<file path="config.mk">
export PLATFORM = ihp-sg13g2
export DESIGN_NAME = imem_fetch_ctrl
export DESIGN_NICKNAME = d
export VERILOG_FILES = /design/src/rtl/imem_fetch_ctrl.sv
export SDC_FILE = /design/constraint.sdc
export NUM_CORES = 1
export LEC_CHECK = 0
export BUFFER_PORTS_ARGS = -buffer_cell sg13g2_buf_2
export CORE_ASPECT_RATIO = 0.5
export CORE_UTILIZATION = 50
export DETAILED_ROUTE_END_ITERATION = 10
export PLACE_DENSITY = 0.79
export SYNTH_ARGS = -nofsm -noshare
export SYNTH_HDL_FRONTEND = slang
export SYNTH_SLANG_ARGS = --single-unit
</file>
<file path="constraint.sdc">
create_clock -name clk -period 1.3 [get_ports clk]
set_input_delay 0.065 -clock clk [delete_from_list [all_inputs] [get_ports clk]]
set_output_delay 0.065 -clock clk [all_outputs]
set_load 0.05 [all_outputs]
</file>
<file path="src/rtl/imem_fetch_ctrl.sv">
// rtl/imem_fetch_ctrl.sv - instruction fetch sequencer with fetch queue, redirect and halt detect
// Optional debug read port on imem enabled by defining IMEM_DBG_PORT_EN.
module imem_fetch_ctrl #(
    parameter logic [7:0] RESET_PC = 8'h00,
    parameter int         FQ_DEPTH = 2
) (
    input  logic        clk,
    input  logic        reset_n,
    output logic [5:0]  imem_addr,
    input  logic [31:0] imem_instr,
    output logic        if_valid,
    input  logic        if_ready,
    output logic [31:0] if_instr,
    output logic [7:0]  if_pc,
    input  logic        redir_valid,
    input  logic [7:0]  redir_pc,
    output logic        halted
`ifdef IMEM_DBG_PORT_EN
    ,
    input  logic        dbg_req,
    input  logic [5:0]  dbg_addr,
    output logic        dbg_gnt,
    output logic [31:0] dbg_rdata
`endif
);

    localparam int PW = $clog2(FQ_DEPTH);
    localparam int CW = PW + 1;
    localparam logic [CW-1:0] DEPTH_C = CW'(FQ_DEPTH);

    typedef enum logic {
        FETCH,
        HALTED
    } state_t;

    state_t         state;
    logic [7:0]     pc;
    logic [7:0]     q_pc    [FQ_DEPTH];
    logic [31:0]    q_instr [FQ_DEPTH];
    logic [PW-1:0]  rd_ptr;
    logic [PW-1:0]  wr_ptr;
    logic [CW-1:0]  count;
    logic           halted_q;
    logic           dbg_gnt_int;
    logic           pop;
    logic           push;
    logic           halt_jump;
    logic           unused_redir_lsbs;

    assign unused_redir_lsbs = ^redir_pc[1:0];

`ifdef IMEM_DBG_PORT_EN
    assign dbg_gnt_int = dbg_req & ~redir_valid;
    assign dbg_gnt     = dbg_gnt_int;
    assign imem_addr   = dbg_gnt_int ? dbg_addr : pc[7:2];

    // Debug read data is captured only on a grant edge and held otherwise.
    always_ff @(posedge clk or negedge reset_n) begin
        if (!reset_n) begin
            dbg_rdata <= 32'h0;
        end else if (dbg_gnt_int) begin
            dbg_rdata <= imem_instr;
        end
    end
`else
    assign dbg_gnt_int = 1'b0;
    assign imem_addr   = pc[7:2];
`endif

    always_comb begin
        pop       = if_valid & if_ready;
        push      = (state == FETCH) & ~redir_valid & ((count < DEPTH_C) | pop) & ~dbg_gnt_int;
        halt_jump = (imem_instr[31:26] == 6'b000010) && ({imem_instr[5:0], 2'b00} == pc);
    end

    assign if_valid = (count != '0);
    assign if_instr = if_valid ? q_instr[rd_ptr] : 32'h0;
    assign if_pc    = if_valid ? q_pc[rd_ptr]    : 8'h0;
    assign halted   = halted_q;

    // Entry storage needs no reset: count gates visibility of every slot.
    always_ff @(posedge clk) begin
        if (push) begin
            q_pc[wr_ptr]    <= pc;
            q_instr[wr_ptr] <= imem_instr;
        end
    end

    always_ff @(posedge clk or negedge reset_n) begin
        if (!reset_n) begin
            state    <= FETCH;
            pc       <= RESET_PC;
            rd_ptr   <= '0;
            wr_ptr   <= '0;
            count    <= '0;
            halted_q <= 1'b0;
        end else if (redir_valid) begin
            // Flush discards every queued entry, including one being popped now.
            state    <= FETCH;
            pc       <= {redir_pc[7:2], 2'b00};
            rd_ptr   <= '0;
            wr_ptr   <= '0;
            count    <= '0;
            halted_q <= 1'b0;
        end else begin
            if (push) begin
                wr_ptr <= wr_ptr + PW'(1);
                pc     <= pc + 8'd4;
                if (halt_jump) begin
                    state    <= HALTED;
                    halted_q <= 1'b1;
                end
            end
            if (pop) begin
                rd_ptr <= rd_ptr + PW'(1);
            end
            case ({push, pop})
                2'b10:   count <= count + CW'(1);
                2'b01:   count <= count - CW'(1);
                default: count <= count;
            endcase
        end
    end

endmodule
</file>
==> out/qor.yml, run 1 <==
avgSynthCellArea_um2: 20.4
initial_core_util_pct: 52.5
fin_ws_ns: 0.0877
dieArea_um2: 25500
violations: "max-fanout violations"
yosysWarningCount: 1
fin_total_pwr_mw: 9.36
worst_pin_slew_ns: 0.310
rows: 22
status: "finished, violations left"
synth.most_common_cell: "dfrbpq_1"
wl_metal3_um: 6060
cts_buffer_depth: 2
holdCritStartpoint: "redir_valid"
routed_wl_um: 14800
min_path_type: "primary input to flip-flop"
fin_crit_ns: 1.21
netlist_area_um2: 7560
ys_seq_area_share_pct: 56.4
coreArea_um2: 14400
ys_types: 27
grt_usage_pct: 8.08
clkSinkCount: 87
clkLatencyLatePin_ns: 0.30
die_x_um: 209
finalSetupViolCount: 0
drive_above_1_share_pct: 21.3
netlist.area_leader.share_pct: 56.4
r2r_setup_slack_ns: 0.10
finalClockSkew_ns: 0.00638
reg2reg_to: "q_instr[0][31]"
vias_per_cell: 5.13
metal2_length_um: 8600
grt_setup_unrepaired: "no"
endpoint_kind: "output pin"
fmax_mhz: 825
cp-start-kind: "flip-flop"
synth_area_leader_cell: "dfrbpq_1"
antenna_cells: 0
antenna_found_initial: 0
gp_routability_congestion: 0.494
powerDensity_nw_per_um2: 882
power_leakage_nw: 336
synthTopCellsByArea: "dfrbpq_1, mux2_1, nand2b_1"
die_y_um: 122
wl_metal4_um: 142
drc: 0
synth_ff_type: "dfrbpq_1"
io_pins: 92
fin_util_pct: 73.7
path_cells: "buf_4, buf_1, nand2_1, a21oi_1, buf_2"
min_to: "pc[6]"
wl_per_cell_um: 23.9
nWellTaps: 0
hpwl_um: 10800
synth_cells: 370
crit_arrival_ns: 1.15
hold_violations: 0
htree_levels: 4
path_clk_slew_ns: 0.03
grt_max_degree: 17
fin_crit_sh_pct: 93.3
preCtsSetupSlack_ns: 0.130
design_area_um2: 10600
nNetsFinal: 657
crit_fanout: 8
post_dp_cell_area_um2: 9090
cp_slowest_stage_delay_ns: 0.24
min_path_cells: 2
numPortBuffers: 87
root_buffer: "buf_8"
rr_worst_depth: 6
top_layer_used: "Metal4"
reg2reg_from: "count[1]"
peakVddDrop_v: 0.0277
cp.required_ns: 1.24
numCtsBuffers: 17
drv_fanout: 1
grt_pass1_vias: 3425
cts_tree: "built"
slew_headroom_pct: 87.6
via_count: 3180
worstSetupPathType: "flip-flop to output pin"
syn2layout_area_growth_pct: 40.4
drv_cap: 0
ys_ff_latch: 87
crit_slowest_cell: "dfrbpq_2"
grt_pass1_wl_um: 23000
gr-total-overflow: 0
synthTopCellsByCount: "dfrbpq_1, mux2_1, nand2_1"
fin_setup_tns_ns: 0
maxSlewViolCount: 0
first_pass_iters: 4
antenna_left: 0
initialDrtViolationCount: 131
-- worst max-delay path: cells and delay by family (launching register included) --
kind | cells | cell delay, ns
compound gates | 1 | 0.09
simple gates | 1 | 0.08
buf+inv | 3 | 0.45
flops | 1 | 0.24
-- timing repair --
| item | 4_1_cts | 5_1_grt |
|---|---|---|
| hold endpoints to repair | 74 | 0 |
| setup buffers | 0 | 1 |
| gates cloned | 0 | 0 |
| resized for setup | 6 | 12 |
| endpoints found under the setup margin | 29 | 30 |
| pin swaps | 0 | 1 |
| hold buffers | 39 | 0 |
-- how the worst max path moves through the flow --
| stage | start | end | slack (ns) | cells after the start |
|---|---|---|---|---|
| 2_1_floorplan | halted | pc[6] | 0.17 | 4 |
| 3_3_place_gp | count[1] | q_pc[0][2] | 0.15 | 6 |
| 3_5_place_dp | count[1] | q_instr[1][26] | 0.13 | 6 |
| 4_1_cts | rd_ptr | if_instr[24] | 0.02 | 5 |
| 5_1_grt | rd_ptr | if_instr[15] | 0.006 | 5 |
| 6_report | rd_ptr | if_instr[15] | 0.09 | 5 |
-- metrics by stage --
| step | cells | hold WS [ns] |
|---|---|---|
| CTS | 619 | 0.0194 |
| global route | 620 | 0.0300 |
| floorplan | 446 | 0.162 |
| global placement | 554 | 0.237 |
| finish | 620 | 0.0306 |
| detailed placement | 554 | 0.238 |
-- final cells by class --
| cell class | instances | area (um2) |
|---|---|---|
| Sequential cell | 87 | 4260 |
| Fill cell | 584 | 3800 |
| Multi-Input combinational cell | 251 | 3000 |
| Timing Repair Buffer | 173 | 1960 |
| Clock buffer | 17 | 749 |
| Tie cell | 78 | 566 |
| Clock inverter | 9 | 49.0 |
| Inverter | 5 | 27.2 |
-- cells in the final DEF (no fill, tap or decap) --
cell / n
mux2_1: 78
a21oi_2: 1
nand2b_1: 42
xor2_1: 1
dfrbpq_2: 1
nor2b_2: 2
tielo: 2
nand2_1: 44
o21ai_1: 6
nor2b_1: 6
tiehi: 76
nor2_2: 1
dlygate4sd3_1: 39
dfrbpq_1: 86
a21o_1: 1
nor2_1: 5
buf_1: 25
nor3_2: 1
nand3b_1: 1
buf_16: 16
nand4_1: 2
buf_8: 9
or2_1: 2
a22oi_1: 2
nand3_1: 1
a21oi_1: 39
buf_2: 95
xnor2_1: 11
buf_4: 6
nor3_1: 2
inv_1: 14
nor4_1: 3
-- registers in the layout, indices dropped and copies added (netlist names) --
register,count
q_instr,64
q_pc,12
pc,6
count,2
halted,1
rd_ptr,1
wr_ptr,1
-- kinds of logic after synthesis --
| family | after synthesis | share of synthesized area [%] |
|---|---|---|
| buffers and inverters | 30 | 3.84 |
| muxes | 78 | 18.7 |
| other | 2 | 0.192 |
| DFF | 87 | 56.4 |
| AOI/OAI and AO/OA | 49 | 5.97 |
| xor gates and xnor gates | 12 | 2.30 |
| and+or+nand+nor | 112 | 12.6 |
-- report_power, final --
part	switching [mW]	internal (mW)	total (mW)
combinational	1.03	0.900	1.93
clock	0.847	1.86	2.71
sequential	0.250	4.47	4.72
total	2.13	7.23	9.36
-- metal layers --
layer / vias to the layer above / global-route usage, %
Metal5: - / 0
Metal4: 0 / 0
Metal3: 41 / 12.3
Metal2: 1403 / 21.4
Metal1: 1736 / -
No activity file was read; power rests on OpenSTA's default activity.
==> inputs of run 2 (changes only) <==
- CORE_MARGIN: not set -> 35
==> run 2 against run 1 <==
Compared with the run above:
- the flow still finishes with violations (max-fanout violations)
- clock power about the same
- sequential power about the same
- wire length increased by 12%
- first-iteration DRC count increased by 15%
- setup slack got worse by 0.0054 ns
- die area increased by 50%
- register-to-register slack got worse by 0.02 ns
- global-route usage decreased by 2.4 points
- critical path type is now flip-flop to flip-flop
- largest cell class unchanged
==> out/qor.yml, run 2 (same netlist as run 1, synthesis figures left out) <==
crit_buf_inv: 2  # -1
slew_headroom_pct: 88.2  # +0.55 points
maxSlewViolCount: 0  # unchanged
worstSetupPathType: "flip-flop to flip-flop"
layout_commonest_cell: "buf_2"
gp_routability_congestion: 0.507  # +2.7%
cts_tree: "built"
grt_pass1_vias: 3351  # -2.2%
crit_slowest_cell: "dfrbpq_1"
syn2layout_area_growth_pct: 40.3  # about the same
reg2reg_from: "count[1]"
design_area_um2: 10600  # about the same
rr_worst_depth: 6  # unchanged
vias_per_cell: 5.08  # -0.98%
crit_cells: 6  # +1
die_y_um: 157  # +29%
fin_setup_tns_ns: 0  # unchanged
largest_reg_flops: 64  # unchanged
regArea_um2: 4260  # unchanged
grt_usage_pct: 5.70  # -2.4 points
combPwrFrac_pct: 20.5  # about the same
io_pins: 92  # unchanged
fmax_mhz: 821  # -0.44%
pwr-share-seq_pct: 50.5  # about the same
cp_slowest_stage_delay_ns: 0.23  # about the same
numCtsBuffers: 17  # unchanged
nNetsFinal: 659  # +0.30%
crit_family: "simple AND/OR/NAND/NOR gates"
coreArea_um2: 14400  # +0.28%
cp.required_ns: 1.47  # +0.23 ns
htree_levels: 4  # unchanged
power_leakage_nw: 341  # +1.6%
via_count: 3159  # -0.66%
rows: 22  # unchanged
metal2_length_um: 10000  # +17%
cp-start-kind: "flip-flop"
status: "finished, violations left"
clkLatencyLatePin_ns: 0.29  # about the same
routed_wl_um: 16600  # +12%
fill_cells: 567  # -2.9%
grt_setup_unrepaired: "no"
drv_fanout: 1  # unchanged
fin_crit_ns: 1.22  # +0.00535 ns
place_inst: 556  # +0.36%
fin_util_pct: 73.4  # -0.27 points
path_clk_slew_ns: 0.03  # about the same
powerDensity_nw_per_um2: 884  # +0.21%
p_int_mw: 7.22  # -0.16%
wl_metal3_um: 6320  # +4.4%
postCtsSetupBuffers: 0  # unchanged
min_path_type: "primary input to flip-flop"
reg2reg_to: "q_pc[1][4]"
peakVddDrop_v: 0.0128  # -54%
crit_arrival_ns: 1.39  # +0.24 ns
swShare_pct: 23.0  # +0.22 points
initial_core_util_pct: 52.3  # -0.14 points
p_sw_mw: 2.15  # +1.1%
numPortBuffers: 87  # unchanged
mostFrequentLayoutCells: "buf_2, dfrbpq_1, mux2_1"
die_x_um: 244  # +17%
path_cells: "nor2b_2, nor3_2, nand2_1, buf_1, buf_1, mux2_1"
antenna_left: 0  # unchanged
nWellTaps: 0  # unchanged
largest-register: "q_instr"
worst_pin_slew_ns: 0.296  # -0.0137 ns
root_buffer: "buf_8"
first_pass_iters: 4  # unchanged
cts_buffer_depth: 2  # unchanged
hpwl_um: 12200  # +13%
finalNonFillerCells: 622  # +0.32%
grt_max_degree: 17  # unchanged
hold_violations: 0  # unchanged
finalClockSkew_ns: 0.00400  # -0.00238 ns
reg_top3: "q_instr: 64 flops, q_pc: 12 flops, pc: 6 flops"
clkSinkCount: 87  # unchanged
endpoint_kind: "flip-flop"
drc: 0  # unchanged
antenna_cells: 0  # unchanged
antenna_found_initial: 0  # unchanged
wl_metal4_um: 213  # +50%
dieArea_um2: 38300  # +50%
path_common_cell: "buf_1"
grt_pass1_wl_um: 24100  # +4.8%
r2r_setup_slack_ns: 0.08  # -0.02 ns
fin_crit_sh_pct: 93.7  # +0.41 points
pwr-share-clk_pct: 29.0  # about the same
post_dp_cell_area_um2: 9070  # -0.18%
multi_input_area_um2: 3000  # -0.18%
drive_above_1_share_pct: 20.7  # -0.55 points
initialDrtViolationCount: 150  # +15%
startpoint: "count[1]"
wl_per_cell_um: 26.6  # +12%
drv_cap: 0  # unchanged
finalSetupViolCount: 0  # unchanged
gr-total-overflow: 0  # unchanged
crit_fanout: 7  # -1
violations: "max-fanout violations"
critPathCapture: "q_pc[1][4]"
run 2: how the worst min path moves through the flow:
stage                 from       end  slack (ns)  cells after the start
4_1_cts           if_ready  count[1]        0.04                      4
6_report          if_ready  count[1]        0.04                      4
2_1_floorplan      reset_n  count[0]        0.16                      0
5_1_grt           if_ready  count[1]        0.04                      4
3_5_place_dp   redir_valid  count[0]        0.23                      2
3_3_place_gp   redir_valid  count[0]        0.22                      2
run 2: final cells by class:
class,instances,share of cell area (%)
Clock buffer,17,7.07
Multi-Input combinational cell,251,28.3
Tie cell,78,5.34
Timing Repair Buffer,175,18.4
Clock inverter,9,0.462
Sequential cell,87,40.2
Inverter,5,0.257
run 2: power groups by stage:
stage                     Sequential (mW)  Combinational (mW)  Clock [mW]
after floorplan                      4.71                1.28           0
after global routing                 4.79                2.07        2.85
after CTS                            4.74                1.89        2.75
final                                4.74                1.92        2.72
after detailed placement             4.76                1.79           0
after global placement               4.74                1.76           0
run 2: worst min-delay path, cell delays in order:
cell and delay, ns:
buf_2 0.07, inv_1 0.06, o21ai_1 0.05, a21oi_1 0.06
run 2: timing repair:
| item | in CTS | in global routing |
|---|---|---|
| gates resized for setup | 4 | 17 |
| hold endpoints to repair | 76 | 0 |
| hold buffers | 40 | 0 |
| endpoints found under the setup margin | 16 | 33 |
run 2: metal layers:
metal   up-vias  share of wire [%]  track usage, %
Metal5        -                  0               0
Metal3       45                 38            8.36
Metal1     1738                  -               -
Metal4        0                1.3               0
Metal2     1376                 61            15.2
run 2: through the flow:
step / power, mW / hold WS (ns) / setup slack, ns
2_1_floorplan: 5.99 / 0.162 / 0.166
3_3_place_gp: 6.50 / 0.224 / 0.159
3_5_place_dp: 6.55 / 0.229 / 0.124
4_1_cts: 9.38 / 0.0353 / 0.00324
5_1_grt: 9.70 / 0.0429 / 0.00640
6_report: 9.37 / 0.0433 / 0.0823
==> inputs of run 3 (changes only) <==
- clock period: 1.3 -> 1.35 ns (I/O delays scaled with it)
==> run 3 against run 2 <==
Compared with the run above:
- the run still ends with max-fanout violations unresolved
- cell count down 0.48%
- sequential share of layout area about the same
- non-clock buffer count shrank 3
- clock power down 4%
- global-route usage about the same
- largest cell class unchanged
- final area barely moved
- clock skew increased by 0.0024 ns
==> out/qor.yml, run 3 (same netlist as run 1, synthesis figures left out) <==
grt_pass1_wl_um: 24100  # +0.12%
crit_buf_inv: 1  # -1
antenna_found_initial: 0  # unchanged
status: "finished, violations left"
gr-total-overflow: 0  # unchanged
holdWs_ns: 0.0659  # +0.0226 ns
reg2reg_to: "q_instr[0][21]"
nNetsFinal: 656  # -0.46%
min_path_type: "primary input to flip-flop"
gp_routability_congestion: 0.506  # -0.12%
fmax_mhz: 769  # -6.4%
root_buffer: "buf_8"
grt_max_degree: 17  # unchanged
finalSetupViolCount: 0  # unchanged
cts_buffer_depth: 2  # unchanged
grt_usage_pct: 5.69  # -0.010 points
via_count: 3165  # +0.19%
mostFrequentLayoutCells: "buf_2, dfrbpq_1, mux2_1"
finalNonFillerCells: 619  # -0.48%
power_leakage_nw: 338  # -0.99%
htree_levels: 4  # unchanged
syn2layout_area_growth_pct: 40.2  # about the same
initialDrtViolationCount: 207  # +38%
largest-register: "q_instr"
numCtsBuffers: 17  # unchanged
crit_family: "simple AND/OR/NAND/NOR gates"
routed_wl_um: 16300  # -1.8%
fin_crit_sh_pct: 96.4  # +2.7 points
reg_top3: "q_instr: 64 flops, q_pc: 12 flops, pc: 6 flops"
grt_pass1_vias: 3416  # +1.9%
endpoint_kind: "flip-flop"
p_sw_mw: 2.05  # -4.7%
place_inst: 553  # -0.54%
crit_fanout: 8  # +1
clkLatencyLatePin_ns: 0.30  # about the same
path_clk_slew_ns: 0.03  # about the same
reg2reg_from: "count[1]"
antenna_cells: 0  # unchanged
wl_per_cell_um: 26.3  # -1.3%
drive_above_1_share_pct: 20.7  # -0.061 points
drc: 0  # unchanged
pwr-share-seq_pct: 50.6  # about the same
worst_pin_slew_ns: 0.353  # +0.0571 ns
largest_reg_flops: 64  # unchanged
die_y_um: 157  # unchanged
cts_tree: "built"
min_path_cells: 4  # unchanged
cp.required_ns: 1.52  # +0.05 ns
maxSlewViolCount: 0  # unchanged
powerDensity_nw_per_um2: 848  # -4.1%
combPwrFrac_pct: 20.4  # about the same
fin_crit_ns: 1.30  # +0.0832 ns
cp_slowest_stage_delay_ns: 0.33  # +0.10 ns
path_common_cell: "nor2b_2"
drv_fanout: 1  # unchanged
dieArea_um2: 38300  # unchanged
finalClockSkew_ns: 0.00645  # +0.00245 ns
cp-start-kind: "flip-flop"
coreArea_um2: 14400  # unchanged
drv_cap: 0  # unchanged
p_int_mw: 6.94  # -3.9%
vias_per_cell: 5.11  # +0.68%
slew_headroom_pct: 85.9  # -2.3 points
swShare_pct: 22.8  # -0.15 points
min_to: "count[1]"
holdCritStartpoint: "if_ready"
hpwl_um: 12200  # -0.42%
worstSetupPathType: "flip-flop to flip-flop"
initial_core_util_pct: 52.3  # unchanged
die_x_um: 244  # unchanged
hold_violations: 0  # unchanged
peakVddDrop_v: 0.0129  # +0.60%
layout_commonest_cell: "buf_2"
path_cells: "nor2b_2, nor3_2, nor2b_2, buf_4, mux2_1"
antenna_left: 0  # unchanged
startpoint: "count[1]"
violations: "max-fanout violations"
grt_setup_unrepaired: "yes"
io_pins: 92  # unchanged
crit_arrival_ns: 1.47  # +0.08 ns
r2r_setup_slack_ns: 0.05  # -0.03 ns
nWellTaps: 0  # unchanged
pwr-share-clk_pct: 29.0  # about the same
first_pass_iters: 4  # unchanged
rr_worst_depth: 5  # -1
numPortBuffers: 87  # unchanged
rows: 22  # unchanged
crit_slowest_cell: "nor2b_2"
clkSinkCount: 87  # unchanged
fill_cells: 591  # +4.2%
run 3: cell types whose count changed in the layout (fill, tap and decap cells not counted):
cell and delta:
buf_8 +6, buf_4 -12, buf_2 +6, dfrbpq_2 -1, dfrbpq_1 +1, buf_1 -3
run 3: power by group through the flow:
stage | Sequential [mW] | Clock [mW] | Combinational, mW
5_1_grt | 4.60 | 2.75 | 1.98
3_5_place_dp | 4.58 | 0 | 1.75
2_1_floorplan | 4.54 | 0 | 1.23
6_report | 4.55 | 2.61 | 1.83
4_1_cts | 4.56 | 2.64 | 1.84
3_3_place_gp | 4.56 | 0 | 1.72
run 3: stage by stage:
stage	setup slack [ns]	instance area [um2]	utilization [%]	total power, mW	TNS, ns
2_1_floorplan	0.216	8110	-	5.77	0
3_3_place_gp	0.113	9130	63.2	6.28	0
3_5_place_dp	0.0743	9130	63.2	6.33	0
4_1_cts	0.00598	10600	73.3	9.03	0
5_1_grt	-0.00450	10600	73.4	9.33	-0.00450
6_report	0.0491	10600	73.4	8.99	0
run 3: routing by layer:
layer	global-route usage, %	wire length (um)	vias up
Metal5	0	0	-
Metal4	0.172	368	0
Metal3	8.23	6220	53
Metal2	15.2	9670	1371
Metal1	-	-	1741
run 3: cell type report:
type | count | area [um2] | area share [%]
multi-input cells | 251 | 3000 | 28.3
clock inverters | 9 | 49.0 | 0.462
inverters | 5 | 27.2 | 0.257
clock buffers | 17 | 749 | 7.07
repair buffers | 172 | 1950 | 18.4
tie cells | 78 | 566 | 5.34
flip-flops and latches | 87 | 4260 | 40.2
run 3: worst max path at each step:
stage	to	slack, ns	depth (start not counted)
floorplan	pc[6]	0.22	4
global placement	q_instr[0][17]	0.11	5
CTS	if_instr[20]	0.006	5
finish	q_instr[0][21]	0.05	5
detailed placement	q_instr[0][12]	0.07	5
global route	q_instr[0][21]	-0.004	5
run 3: worst min-delay path: stages:
cell and delay (ns):
buf_2 0.07, inv_1 0.07, o21ai_1 0.05, a21oi_1 0.06
run 3: what timing repair did:
item | CTS | global route
setup endpoints to repair | 15 | 18
hold endpoints to repair | 75 | 0
resized for setup | 3 | 6
setup buffers | 0 | 0
hold buffers | 40 | 0
